### config.mk
export PLATFORM = ihp-sg13g2
export DESIGN_NAME = driver_scan_controller
export DESIGN_NICKNAME = d
export VERILOG_FILES = /design/src/rtl/driver_scan_pkg.sv /design/src/rtl/driver_scan_addr_gen.sv /design/src/rtl/driver_scan_controller.sv
export SDC_FILE = /design/constraint.sdc
export NUM_CORES = 1
export LEC_CHECK = 0
export BUFFER_PORTS_ARGS = -buffer_cell sg13g2_buf_2
export CAP_MARGIN = 20
export CORE_MARGIN = 25
export CORE_UTILIZATION = 55
export DETAILED_ROUTE_END_ITERATION = 10
export PLACE_DENSITY = 0.81
export SYNTH_ARGS = -nofsm -noshare
export SYNTH_HDL_FRONTEND = slang
export SYNTH_SLANG_ARGS = --single-unit
### constraint.sdc
create_clock -name clock -period 1.85 [get_ports clock]
set_input_delay 0 -clock clock [delete_from_list [all_inputs] [get_ports clock]]
set_output_delay 0 -clock clock [all_outputs]
set_load 0.02 [all_outputs]
### src/rtl/driver_scan_pkg.sv
// rtl/driver_scan_pkg.sv - shared state encoding and write-port widths for the dot scan controller
package driver_scan_pkg;

    typedef enum logic [2:0] {
        ST_IDLE,
        ST_SETUP,
        ST_ROW,
        ST_COL,
        ST_ADVANCE
    } scan_state_t;

    localparam int WR_ADDR_WIDTH = 10;
    localparam int WR_DATA_WIDTH = 16;

endpackage

### src/rtl/driver_scan_addr_gen.sv
// rtl/driver_scan_addr_gen.sv - row/column dot counter pair with step, clear and last-dot flag
module driver_scan_addr_gen #(
    parameter int ADDR_WIDTH = 6
) (
    input  logic                  clock,
    input  logic                  reset,
    input  logic                  step,
    input  logic                  clear,
    input  logic [ADDR_WIDTH-1:0] row_last,
    input  logic [ADDR_WIDTH-1:0] col_last,
    output logic [ADDR_WIDTH-1:0] row_select,
    output logic [ADDR_WIDTH-1:0] col_select,
    output logic                  last_dot
);

    assign last_dot = (row_select == row_last) && (col_select == col_last);

    always_ff @(posedge clock) begin
        if (reset || clear) begin
            row_select <= '0;
            col_select <= '0;
        end else if (step) begin
            if (col_select == col_last) begin
                col_select <= '0;
                row_select <= row_select + ADDR_WIDTH'(1);
            end else begin
                col_select <= col_select + ADDR_WIDTH'(1);
            end
        end
    end

endmodule

### src/rtl/driver_scan_controller.sv
// rtl/driver_scan_controller.sv - dot-matrix scan sequencer with write-port arbitration
// Optional DRIVER_SCAN_SKIP_EN: skip dots whose driver_enable_in is low at the end of SETUP.
module driver_scan_controller
    import driver_scan_pkg::*;
#(
    parameter int MEM_LENGTH         = 48,
    parameter int MEM_ADDRESS_LENGTH = 6,
    parameter int DWELL_WIDTH        = 16,
    parameter int PIPE_LATENCY       = 2
) (
    input  logic                          clock,
    input  logic                          reset,
    input  logic                          start,
    input  logic                          stop,
    input  logic                          continuous,
    input  logic [MEM_ADDRESS_LENGTH-1:0] row_count,
    input  logic [MEM_ADDRESS_LENGTH-1:0] col_count,
    input  logic [DWELL_WIDTH-1:0]        dwell_cycles,
    input  logic                          host_wr_valid,
    output logic                          host_wr_ready,
    input  logic [WR_ADDR_WIDTH-1:0]      host_wr_addr,
    input  logic [WR_DATA_WIDTH-1:0]      host_wr_data,
    output logic [WR_ADDR_WIDTH-1:0]      mem_address,
    output logic                          mem_write_n,
    output logic [WR_DATA_WIDTH-1:0]      data_in,
    output logic [MEM_ADDRESS_LENGTH-1:0] row_select,
    output logic [MEM_ADDRESS_LENGTH-1:0] col_select,
    output logic                          row_col_select,
    input  logic                          driver_enable_in,
    input  logic                          driver_data_in,
    output logic                          fire,
    output logic                          fire_data,
    output logic                          busy,
    output logic                          frame_done,
    output logic [7:0]                    frame_count
);

    localparam logic [DWELL_WIDTH-1:0] PIPE_LAST = DWELL_WIDTH'(PIPE_LATENCY - 1);

    scan_state_t                   state;
    logic [DWELL_WIDTH-1:0]        cnt;
    logic [DWELL_WIDTH-1:0]        cfg_dwell;
    logic [MEM_ADDRESS_LENGTH-1:0] row_last;
    logic [MEM_ADDRESS_LENGTH-1:0] col_last;
    logic                          stop_pend;
    logic                          last_dot;
    logic                          start_ok;
    logic                          stop_req;
    logic                          load_cfg;
    logic                          addr_step;
    logic                          addr_clear;
    logic                          xfer;

    // Counts above the matrix edge are clamped so the walk never leaves the array.
    function automatic logic [MEM_ADDRESS_LENGTH-1:0] last_index(
        input logic [MEM_ADDRESS_LENGTH-1:0] count
    );
        if (count > MEM_ADDRESS_LENGTH'(MEM_LENGTH))
            return MEM_ADDRESS_LENGTH'(MEM_LENGTH - 1);
        return count - MEM_ADDRESS_LENGTH'(1);
    endfunction

    assign start_ok   = start && (row_count != '0) && (col_count != '0);
    assign stop_req   = stop_pend || stop;
    assign load_cfg   = ((state == ST_IDLE) && start_ok) ||
                        ((state == ST_ADVANCE) && last_dot && !stop_req && continuous);
    assign addr_step  = (state == ST_ADVANCE) && !stop_req && !last_dot;
    assign addr_clear = ((state == ST_IDLE) && start_ok) ||
                        ((state == ST_ADVANCE) && last_dot && !stop_req);

    assign host_wr_ready = (state == ST_IDLE) || (state == ST_SETUP) || (state == ST_ADVANCE);
    assign xfer          = host_wr_valid && host_wr_ready;
    assign fire          = driver_enable_in &&
                           ((state == ST_ROW) || ((state == ST_COL) && (cnt != '0)));
    assign fire_data     = fire && driver_data_in;

    driver_scan_addr_gen #(
        .ADDR_WIDTH(MEM_ADDRESS_LENGTH)
    ) u_addr_gen (
        .clock     (clock),
        .reset     (reset),
        .step      (addr_step),
        .clear     (addr_clear),
        .row_last  (row_last),
        .col_last  (col_last),
        .row_select(row_select),
        .col_select(col_select),
        .last_dot  (last_dot)
    );

    always_ff @(posedge clock) begin
        if (reset) begin
            cfg_dwell <= '0;
            row_last  <= '0;
            col_last  <= '0;
        end else if (load_cfg) begin
            cfg_dwell <= (dwell_cycles == '0) ? DWELL_WIDTH'(1) : dwell_cycles;
            row_last  <= last_index(row_count);
            col_last  <= last_index(col_count);
        end
    end

    always_ff @(posedge clock) begin
        if (reset) begin
            state          <= ST_IDLE;
            cnt            <= '0;
            stop_pend      <= 1'b0;
            busy           <= 1'b0;
            row_col_select <= 1'b0;
            frame_done     <= 1'b0;
            frame_count    <= 8'd0;
            mem_write_n    <= 1'b1;
            mem_address    <= '0;
            data_in        <= '0;
        end else begin
            frame_done  <= 1'b0;
            mem_write_n <= !xfer;
            mem_address <= xfer ? host_wr_addr : '0;
            data_in     <= xfer ? host_wr_data : '0;
            if (state != ST_IDLE && stop)
                stop_pend <= 1'b1;

            case (state)
                ST_IDLE: begin
                    if (start_ok) begin
                        state     <= ST_SETUP;
                        cnt       <= '0;
                        busy      <= 1'b1;
                        stop_pend <= stop;
                    end
                end
                ST_SETUP: begin
                    if (cnt == PIPE_LAST) begin
                        cnt <= '0;
`ifdef DRIVER_SCAN_SKIP_EN
                        if (!driver_enable_in) begin
                            state <= ST_ADVANCE;
                            if (last_dot) begin
                                frame_done  <= 1'b1;
                                frame_count <= frame_count + 8'd1;
                            end
                        end else begin
                            state <= ST_ROW;
                        end
`else
                        state <= ST_ROW;
`endif
                    end else begin
                        cnt <= cnt + DWELL_WIDTH'(1);
                    end
                end
                ST_ROW: begin
                    if (cnt == cfg_dwell - DWELL_WIDTH'(1)) begin
                        cnt            <= '0;
                        state          <= ST_COL;
                        row_col_select <= 1'b1;
                    end else begin
                        cnt <= cnt + DWELL_WIDTH'(1);
                    end
                end
                ST_COL: begin
                    // cnt==0 is the settle cycle, so the phase runs dwell+1 cycles.
                    if (cnt == cfg_dwell) begin
                        cnt            <= '0;
                        state          <= ST_ADVANCE;
                        row_col_select <= 1'b0;
                        if (last_dot) begin
                            frame_done  <= 1'b1;
                            frame_count <= frame_count + 8'd1;
                        end
                    end else begin
                        cnt <= cnt + DWELL_WIDTH'(1);
                    end
                end
                ST_ADVANCE: begin
                    cnt <= '0;
                    if (stop_req || (last_dot && !continuous)) begin
                        state     <= ST_IDLE;
                        busy      <= 1'b0;
                        stop_pend <= 1'b0;
                    end else begin
                        state <= ST_SETUP;
                    end
                end
                default: begin
                    state <= ST_IDLE;
                    busy  <= 1'b0;
                end
            endcase
        end
    end

endmodule
**Word level (Yosys, flattened, before mapping)**

Cells that the tools add are included.

- Flip-flop bits (word level): 98
- Input bits: 62
- Output and inout port bits: 53
- Word-level logic and storage cells: 120

- Add/subtract/negate cells: 7
- $lt $le $gt $ge: 2
- Eq/ne operators: 14
- Multiplexer cells: 34
- Bitwise logic cells: 4
- Reduce and logical (&&, ||, !) cells: 44

Operator list:

| kind | number |
|---|---|
| two-way mux 16 bit | 5 |
| one-hot mux 16 bit (5 select lines) | 1 |
| equality test 16 bit | 2 |
| two-way mux 6 bit | 5 |
| adder 16 x 1 -> 16 bit, second input constant | 1 |
| equality test 16 x 1 -> 1 bit, second input constant | 1 |
| zero test 16 bit | 1 |
| nonzero test 16 bit | 1 |
| subtractor 16 x 1 -> 16 bit, second input constant | 1 |
| logical AND 1 bit | 15 |
| two-way mux 1 bit | 15 |
| one-hot mux 3 bit (5 select lines) | 1 |
| adder 6 x 1 -> 6 bit, second input constant | 2 |
| equality test 6 bit | 2 |
| greater-than comparator 6 bit, second input constant | 2 |
| two-way mux 3 bit | 4 |
| nonzero test 6 bit | 2 |
| subtractor 6 x 1 -> 6 bit, second input constant | 2 |
| AND reduction 3 bit | 3 |
| adder 8 x 1 -> 8 bit, second input constant | 1 |
| logical OR 1 bit | 8 |
| != test 2 x 1 -> 1 bit, second input constant | 4 |
| equality test 3 x 2 -> 1 bit, second input constant | 2 |
| OR reduction 3 bit | 2 |
| 14 further kinds | 22 |

**Depth between registers and ports, before layout**

Gate-level depths: netlist of the first run.

- Depth in word-level cells: 9
- Gate-level depth with buffers: 11
- Depth with buffers taken out: 7

**Cells and area by module**

A second synthesis of the first run with hierarchy kept.

- Cells, all modules: 590
- Area total of the unflattened synthesis: 9,924.5 um^2

By module, submodules not included:

| module | instances | cells each | area an instance (um^2) | seq. area each (um^2) |
|---|---|---|---|---|
| driver_scan_controller | 1 | 510 | 8,580.0 | 4,213.0 |
| driver_scan_addr_gen | 1 | 80 | 1,344.5 | 587.9 |

**Worst setup path after synthesis of the first run**

Ideal clock, no wire load.

- Path kind: reg-to-reg
- Start point: register u_addr_gen.col_select[3]
- End point: register frame_count[6]
- Setup time: 126 ps
- Arrival time: 1,492 ps
- Data required time: 1,724 ps
- Slack: 232 ps
- Cell stages (with the launch flop): 11
- Path buffers: 3
- Period minus slack after synthesis: 1,618 ps
- Cells stage by stage: dfrbpq_1 xor2_1 nor4_1 and4_1 buf_2 and4_1 buf_2 nand4_1 buf_4 or3_1 a21oi_1

- Cells in the longest elaborated chain, start to end: 3

Ends and longest elaborated chain:

| what | RTL line | source |
|---|---|---|
| start, declared | driver_scan_addr_gen.sv:12 | `output logic [ADDR_WIDTH-1:0] col_select,` |
| start signal, assigned | driver_scan_addr_gen.sv:27 | `col_select <= col_select + ADDR_WIDTH'(1);` |
| equality test 6 bit | driver_scan_addr_gen.sv:16 | `assign last_dot = (row_select == row_last) && (col_select == col_last);` |
| logical AND 1 bit | driver_scan_addr_gen.sv:16 |  |
| AND reduction 3 bit (no source line) | -- |  |
| end signal, assigned | driver_scan_controller.sv:169 | `frame_count <= frame_count + 8'd1;` |
| end, declared | driver_scan_controller.sv:35 | `output logic [7:0] frame_count` |

No other way between the ends.
A chain may end at the register's enable or synchronous reset.

**Worst setup path in the final report of the first run**

- Start point: register cfg_dwell[6]
- End point: register frame_count[6]

- Cells in the longest elaborated chain, start to end: 2

Ends and longest elaborated chain:

| what | RTL line | source |
|---|---|---|
| start, declared | driver_scan_controller.sv:42 | `logic [DWELL_WIDTH-1:0] cfg_dwell;` |
| start signal, assigned | driver_scan_controller.sv:97 | `cfg_dwell <= (dwell_cycles == '0) ? DWELL_WIDTH'(1) : dwell_cycles;` |
| equality test 16 bit | driver_scan_controller.sv:163 | `if (cnt == cfg_dwell) begin` |
| AND reduction 3 bit (no source line) | -- |  |

No other way between the ends.

==> results.toml, run 1 <==
[clock_network]
clkTransAtPathRegs_ns = 0.04
cts-root-buf = "buf_4"
h-tree-depth = 4
cts_buffer_depth = 2
clock_latency_ns = 0.34
cts_tree = "done"
clock-sinks = 98
cts_made_buffers = 17

[critical_path]
critPathBufInv = 1
worstPathArrival_ns = 2.00
worstSetupEndpointType = "flop"
r2r-start = "cfg_dwell[6]"
path_delay_family = "simple AND/OR/NAND/NOR gates"
startpoint = "cfg_dwell[6]"
path_common_cell = "nand4_1"
worst_path_max_delay_cell = "and4_1"
cp-start-kind = "flop"
crit_chain = "xnor2_1 > nand4_1 > nor4_2 > and4_1 > nand4_1 > buf_1 > or3_1 > a21oi_1"
cp_max_fo = 7
crit_type = "reg -> reg"
cp_data_required_time_ns = 2.06
slowest_delay_ns = 0.27

[global_route]
grt_pass1_wl_mm = 34.1
antenna_found_initial = 0
grt_remaining_overflow = 0
grt_max_degree = 17
grt_pass1_vias = 4973
grtUsageTotal_pct = 8.90

[layout]
syn_to_final_growth_pct = 30.8
n_fill_cell = 745
drive_gt1_share_pct = 17.6
final_util_pct = 73.2
final_cells = 905
n_antenna_cell = 0
final_nets = 955

[yosys]
synth-warning-count = 1
synthCells = 592
netlist.area_leader.share_pct = 48.6
synth_cell_types = 37
synth.most_common_cell = "dfrbpq_1"
synth_area_leader_cell = "dfrbpq_1"
ys_top_cells_by_area = "dfrbpq_1 49%, xor2_1 5.6%, xnor2_1 4.7%"
synth_area_per_cell_um2 = 16.7
synth_ff_type = "dfrbpq_1"
syn_area_um2 = 9880
synth_seq_cells = 98
ys_top_cells_by_count = "98 x dfrbpq_1, 60 x nor2_1, 54 x nand2_1, 38 x xor2_1, 34 x and2_1"
ys_seq_area_share_pct = 48.6

[drt]
vias_per_cell = 5.60
wl_per_cell_um = 24.7
drt-initial-drc-count = 344
wl_metal4_mm = 1.20
drt-pass1-iter-count = 4
wl_mm = 22.3
routedLengthmetal2_mm = 12.5
drcViolationCount = 0
ant_nets = 0
vias = 5066
dr_wl_metal3_mm = 8.57

[floorplanning]
start_util_pct = 56.0
die_area_um2 = 33900
num_io_pins = 115
tapCellCount = 0
die-height_um = 184
die_x_um = 184
rows = 35
coreArea_um2 = 17700

[sta]
max_freq_mhz = 558
setup_tns_ns = 0
setup_viol = 0
drv_fanout = 1
max-slew-margin-rel_pct = 86.3
worst_slack_ns = 0.0580
min_period_ns = 1.79
clock_skew_ns = 0.00477
finalHoldWorstSlack_ns = 0.00242
tightest_slew_ns = 0.342
hold_viol_final = 0
maxSlewViolCount = 0
min_period_over_period_pct = 96.9

[job]
cap_violations = 0

[outcome]
status = "finished, violations left"
violations = "fanout limit"

[power_and_ir_drop]
power_density_nw_per_um2 = 392
p_leak_nw = 388
vdd_drop_max_uv = 6790

[placement]
placed_cells = 812
routabilityCongestion = 0.563
numPortBuffers = 114
dp_hpwl_mm = 16.3
place_ws_ns = 0.0208

[hold_path]
min_path_type = "in -> reg"
hp-start = "continuous"
## flip-flops by register name, summed over array words and instances (netlist names), 3 cells and up
signal and flops:
cfg_dwell 16, cnt 16, data_in 16, mem_address 10, frame_count 8, col_last 6, row_last 6, u_addr_gen.col_select 6
u_addr_gen.row_select 6, state 3
## final timing paths
path                          to  cells after the start  slack (ns)
hold reg to reg             busy                      2        0.32
hold / removal              busy                      4       0.002
setup reg to reg  frame_count[6]                      8        0.06
setup / recovery  frame_count[6]                      8        0.06
## where the power goes
part,internal (W),switching [W]
logic,0.000357,0.000390
clock network,0.000676,0.000564
registers,0.00301,0.0000673
total,0.00404,0.00102
## per-stage QoR
| stage | total power (W) | cell area, µm² |
|---|---|---|
| finish | 0.00506 | 12900 |
| global route | 0.00525 | 12900 |
| CTS | 0.00506 | 12900 |
| detailed placement | 0.00374 | 11500 |
| global placement | 0.00372 | 11500 |
| floorplan | 0.00357 | 10600 |
## tightest hold or removal path, delay by kind of cell
kind                   cells  cell delay [ns]
AO/OA/AOI/OAI              2             0.20
buffers and inverters      2             0.10
## timing repair
item | 4_1_cts | 5_1_grt
gates resized for setup | 0 | 3
setup buffers | 0 | 7
hold buffers | 55 | 0
endpoints found under the setup margin | 0 | 28
endpoints found under the hold margin | 58 | 0
## routing by layer
layer	part of all wire, %	track usage (%)
Metal5	0.14	0
Metal4	5.3	0.532
Metal3	38	12.1
Metal2	56	24.4
## placed cells by master, fill, tap and decap left out, drive strengths merged, types with 26 or more instances in the layout
cell         count
a21oi           30
and2            34
buf            191
dfrbpq          98
dlygate4sd3     55
inv             32
nand2           55
nor2            70
nor3            26
tiehi           98
xnor2           32
xor2            38
## kinds of logic (layout without fill, tap and decap cells)
group | Yosys count | count (layout) | synth area share [%]
xor+xnor | 70 | 70 | 10.3
other cells | 1 | 98 | 0.0735
buf+inv | 62 | 278 | 6.52
mux | 4 | 4 | 0.735
compound gates | 59 | 59 | 5.89
flops | 98 | 98 | 48.6
simple gates | 298 | 298 | 27.9
## cell type report
class	count	area [µm²]	area share (%)
repair buffers	229	2400	18.6
multi-input cells	431	4440	34.4
flip-flops and latches	98	4800	37.1
tie cells	98	711	5.50
inverters	18	98.0	0.758
clock inverters	14	76.2	0.590
clock buffers	17	392	3.03
Power figures use the tool's default switching activity.
==> run 2, diff against run 1 <==
- CORE_MARGIN: 25 -> 20
- RECOVER_POWER: default -> 100
==> run 2 against run 1 <==
The flow still finishes with violations (fanout limit). Via count down 1.6%. Cell count down 0.22%. Cell area down 0.98%. Die area down 11%. Routed wire length down 4.1%. Critical endpoint is now cnt[8].
==> results.toml, run 2 (same netlist as run 1, synthesis figures left out) <==
[global_route]
grt_pass1_wl_mm = 32.7
grtUsageTotal_pct = 9.40
antenna_found_initial = 0
grt_remaining_overflow = 0
grt_pass1_vias = 4968
grt_max_degree = 17

[hold_path]
min_path_type = "in -> reg"

[clock_network]
cts_made_buffers = 17
clkTransAtPathRegs_ns = 0.04
cts_tree = "done"
cts_buffer_depth = 2
clock_latency_ns = 0.34
clock-sinks = 98
h-tree-depth = 4
cts-root-buf = "buf_4"

[sta]
tightest_slew_ns = 0.365
max-slew-margin-rel_pct = 85.4
clock_skew_ns = 0.00928
max_freq_mhz = 562
maxSlewViolCount = 0
min_period_over_period_pct = 96.2
setup_viol = 0
drv_fanout = 1
setup_tns_ns = 0
finalHoldWorstSlack_ns = 0.0204
rsz0062_at_grt = "no"
min_period_ns = 1.78
hold_viol_final = 0

[drt]
drcViolationCount = 0
vias = 4983
wl_per_cell_um = 23.7
vias_per_cell = 5.52
drt-initial-drc-count = 245
wl_mm = 21.4
drt-pass1-iter-count = 5
ant_nets = 0

[layout]
layout_common_cells = "104 x buf_1, 98 x dfrbpq_1, 98 x tiehi"
final_nets = 953
layout_commonest_cell = "buf_1"
n_fill_cell = 763
drive_gt1_share_pct = 10.7
seq_area_um2 = 4800
multi_input_area_um2 = 4410
n_antenna_cell = 0
syn_to_final_growth_pct = 29.5
largestRegisters = "cfg_dwell: 16 flops, cnt: 16 flops, data_in: 16 flops"

[floorplanning]
tapCellCount = 0
num_io_pins = 115
coreArea_um2 = 17100
die_x_um = 174
start_util_pct = 57.6
die_area_um2 = 30300
die-height_um = 174
rows = 34

[outcome]
violations = "fanout limit"
status = "finished, violations left"

[critical_path]
critPathBufInv = 3
crit_chain = "buf_1 > or4_2 > o21ai_1 > nand4_1 > a221oi_1 > nand2_2 > a221oi_1 > buf_4 > buf_8 > nor2_1"
path_delay_family = "simple AND/OR/NAND/NOR gates"
cp_data_required_time_ns = 2.07
rrSetupSlack_ns = 0.07
worst_path_max_delay_cell = "or4_2"
cp-start-kind = "flop"
path_common_cell = "a221oi_1"
crit_type = "reg -> reg"
worstSetupEndpointType = "flop"
cp_max_fo = 8
worstPathArrival_ns = 2.00
slowest_delay_ns = 0.28

[placement]
dp_hpwl_mm = 15.1
routabilityCongestion = 0.607
numPortBuffers = 114

[power_and_ir_drop]
power_density_nw_per_um2 = 396
p_leak_nw = 353
vdd_drop_max_uv = 7550

[job]
cap_violations = 0
==> run 2: changes by cell type in the layout (fill, tap and decap cells not counted) <==
cell,change
dlygate4sd3_1,+2
buf_1,+50
a21o_1,+1
buf_2,-53
nor2_1,+7
buf_4,-1
a21o_2,-1
nor2_2,-7
==> run 2: timing repair <==
item	in CTS	in global routing
resized for setup	0	6
setup buffers	0	11
hold buffers	56	1
setup endpoints to repair	0	28
endpoints found under the hold margin	59	1
==> run 2: power breakdown <==
| group | switching [W] | internal [W] |
|---|---|---|
| registers | 0.0000669 | 0.00301 |
| clock network | 0.000581 | 0.000677 |
| logic | 0.000384 | 0.000355 |
==> run 2: path summary, 6_finish.rpt <==
check	from	endpoint	cells past startpoint
worst max-delay path	cfg_dwell[1]	cnt[8]	10
worst min-delay path	continuous	busy	4
worst max register to register	cfg_dwell[1]	cnt[8]	10
worst min register to register	frame_count[4]	frame_count[4]	2
==> run 2: layout make-up <==
cell class,count,share of cell area (%)
multi-input combinational,431,34.5
tie,98,5.56
clock inverter,14,0.595
clock buffer,17,3.06
inverter,18,0.766
timing repair buffer,227,18.0
sequential,98,37.5
==> run 2: worst register-to-register path: stages, from the launching register on <==
cell	delay [ns]
dfrbpq_1	0.21
buf_1	0.13
or4_2	0.28
o21ai_1	0.11
nand4_1	0.13
a221oi_1	0.25
nand2_2	0.11
a221oi_1	0.17
buf_4	0.15
buf_8	0.09
nor2_1	0.04
==> run 2: stage by stage <==
step / total power, W / util (%) / area, µm² / setup WS [ns] / std cells
finish: 0.00507 / 74.6 / 12800 / 0.0702 / 903
global route: 0.00525 / 74.6 / 12800 / 0.00327 / 903
CTS: 0.00505 / 74.6 / 12800 / 0.0483 / 891
detailed placement: 0.00372 / 66.6 / 11400 / 0.0803 / 804
global placement: 0.00370 / 66.6 / 11400 / 0.130 / 804
floorplan: 0.00357 / - / 10600 / 0.232 / 689
==> run 2: layer usage <==
metal	routed length (µm)	GRT usage, %	vias up
Metal5	30	0	-
Metal4	820	0	2
Metal3	8920	13.7	153
Metal2	11700	25.2	2265
Metal1	-	-	2563
==> run 3, diff against run 2 <==
- CTS_BUF_LIST: default -> sg13g2_buf_4 sg13g2_buf_8 sg13g2_buf_16
- PLACE_DENSITY: 0.81 -> 0.84
==> run 3 against run 2 <==
Largest power group unchanged. Clock skew fell by 0.0012 ns. Largest cell class unchanged. Worst setup slack lost 0.020 ns. First-iteration DRC count rose by 82%. Cell count grew 1.7%. Fmax decreased by 1.1%. The flow still finishes with violations (fanout limit).
==> results.toml, run 3 (same netlist as run 1, synthesis figures left out) <==
[sta]
clock_skew_ns = 0.00811
worst_slack_ns = 0.0505
setup_viol = 0
setup_tns_ns = 0
hold_viol_final = 0
min_period_over_period_pct = 97.3
max_freq_mhz = 556
max-slew-margin-rel_pct = 82.6
min_period_ns = 1.80
tightest_slew_ns = 0.436
maxSlewViolCount = 0
drv_fanout = 1
finalHoldWorstSlack_ns = 0.0423

[clock_network]
clock-sinks = 98
clkTransAtPathRegs_ns = 0.04
cts-root-buf = "buf_4"
cts_tree = "done"
h-tree-depth = 4
cts_buffer_depth = 2
cts_made_buffers = 17
clock_latency_ns = 0.46

[drt]
vias_per_cell = 5.63
dr_wl_metal3_mm = 8.70
drcViolationCount = 0
drt-pass1-iter-count = 5
drt-initial-drc-count = 446
ant_nets = 0
wl_per_cell_um = 24.6
vias = 5169
routedLengthmetal2_mm = 12.4
wl_mm = 22.5
wl_metal4_mm = 1.41

[hold_path]
whs_endpoint = "busy"
hp-start = "start"
min_path_cells = 6
min_path_type = "in -> reg"

[floorplanning]
die_x_um = 174
rows = 34
tapCellCount = 0
start_util_pct = 57.6
die-height_um = 174
num_io_pins = 115
die_area_um2 = 30300
coreArea_um2 = 17100

[critical_path]
crit_chain = "nor2_1 > nand3_1 > nor3_1 > nand4_1 > xor2_1 > nor2_1"
r2r-start = "state[1]"
ff2ff_path_depth = 6
crit_type = "reg -> reg"
worst_path_max_delay_cell = "nor3_1"
cp_max_fo = 7
slowest_delay_ns = 0.44
worstPathArrival_ns = 2.13
rrSetupSlack_ns = 0.05
cp_data_required_time_ns = 2.18
path_common_cell = "nor2_1"
r2r_end = "u_addr_gen.row_select[3]"
cp-start-kind = "flop"
worstSetupEndpointType = "flop"

[power_and_ir_drop]
vdd_drop_max_uv = 5880
p_leak_nw = 337
power_density_nw_per_um2 = 437

[layout]
n_antenna_cell = 0
final_cells = 918
layout_commonest_cell = "buf_1"
drive_gt1_share_pct = 13.0
layout_common_cells = "99 x buf_1, 98 x tiehi, 96 x dfrbpq_1"
n_fill_cell = 665
largestRegisters = "cfg_dwell: 16 flops, cnt: 16 flops, data_in: 16 flops"
final_nets = 968
syn_to_final_growth_pct = 36.2
design_area_um2 = 13500

[placement]
routabilityCongestion = 0.621
numPortBuffers = 114
placed_cells = 807
dp_hpwl_mm = 15.5
place_area_um2 = 11500
place_ws_ns = -0.00873

[job]
cap_violations = 0

[global_route]
grtUsageTotal_pct = 9.81
grt_remaining_overflow = 0
antenna_found_initial = 0
grt_pass1_vias = 4985
grt_max_degree = 17
grt_pass1_wl_mm = 34.3

[outcome]
violations = "fanout limit"
status = "finished, violations left"
==> run 3: changes by cell type in the layout (fill, tap and decap cells not counted), moves of 5 or more <==
cell,before,now
dlygate4sd3_1,57,69
buf_8,17,2
buf_2,64,72
nor2_1,67,60
nor2_2,3,10
buf_16,0,16
buf_1,104,99
==> run 3: what timing repair did <==
action | in CTS | in global routing
pin swaps | 1 | 9
setup buffers | 2 | 9
gates resized for setup | 0 | 13
setup endpoints to repair | 8 | 35
endpoints found under the hold margin | 70 | 0
hold buffers | 69 | 0
==> run 3: report_power, final <==
part | total [W] | internal (W) | switching, W
combinational | 0.000792 | 0.000382 | 0.000410
clock | 0.00201 | 0.00134 | 0.000665
sequential | 0.00307 | 0.00301 | 0.0000658
total | 0.00587 | 0.00473 | 0.00114
==> run 3: worst max path at each step <==
stage                               end  slack, ns                     start  cells past startpoint
2_1_floorplan            frame_count[6]       0.23  u_addr_gen.col_select[3]                     10
3_3_place_gp                     cnt[8]       0.04              cfg_dwell[2]                     10
3_5_place_dp                    cnt[12]     -0.009              cfg_dwell[2]                     10
4_1_cts                         cnt[12]       0.06              cfg_dwell[6]                     10
5_1_grt        u_addr_gen.row_select[3]      -0.05                  state[1]                      6
6_report       u_addr_gen.row_select[3]       0.05                  state[1]                      6
==> run 3: through the flow <==
step	utilization (%)	power (W)
4_1_cts	78.2	0.00584
6_report	78.4	0.00587
3_5_place_dp	66.8	0.00373
3_3_place_gp	66.8	0.00371
2_1_floorplan	-	0.00357
5_1_grt	78.4	0.00605
==> run 3: routing by layer <==
| metal | part of all wire (%) | global-route usage (%) |
|---|---|---|
| Metal5 | 0 | 0 |
| Metal4 | 6.2 | 0.625 |
| Metal3 | 39 | 13.4 |
| Metal2 | 55 | 27.0 |
==> run 3: critical path, delay by kind of cell (launching register included) <==
kind                      cells  cell delay [ns]
DFF                           1             0.24
and+or+nand+nor               5             1.30
xor gates and xnor gates      1             0.14
==> run 3: area by class of cell <==
class / instances / area (µm²) / area share, %
sequential: 98 / 4800 / 35.7
multi-input combinational: 431 / 4480 / 33.3
timing repair buffer: 242 / 2550 / 18.9
clock buffer: 17 / 740 / 5.50
tie: 98 / 711 / 5.29
inverter: 18 / 98.0 / 0.728
clock inverter: 14 / 76.2 / 0.566
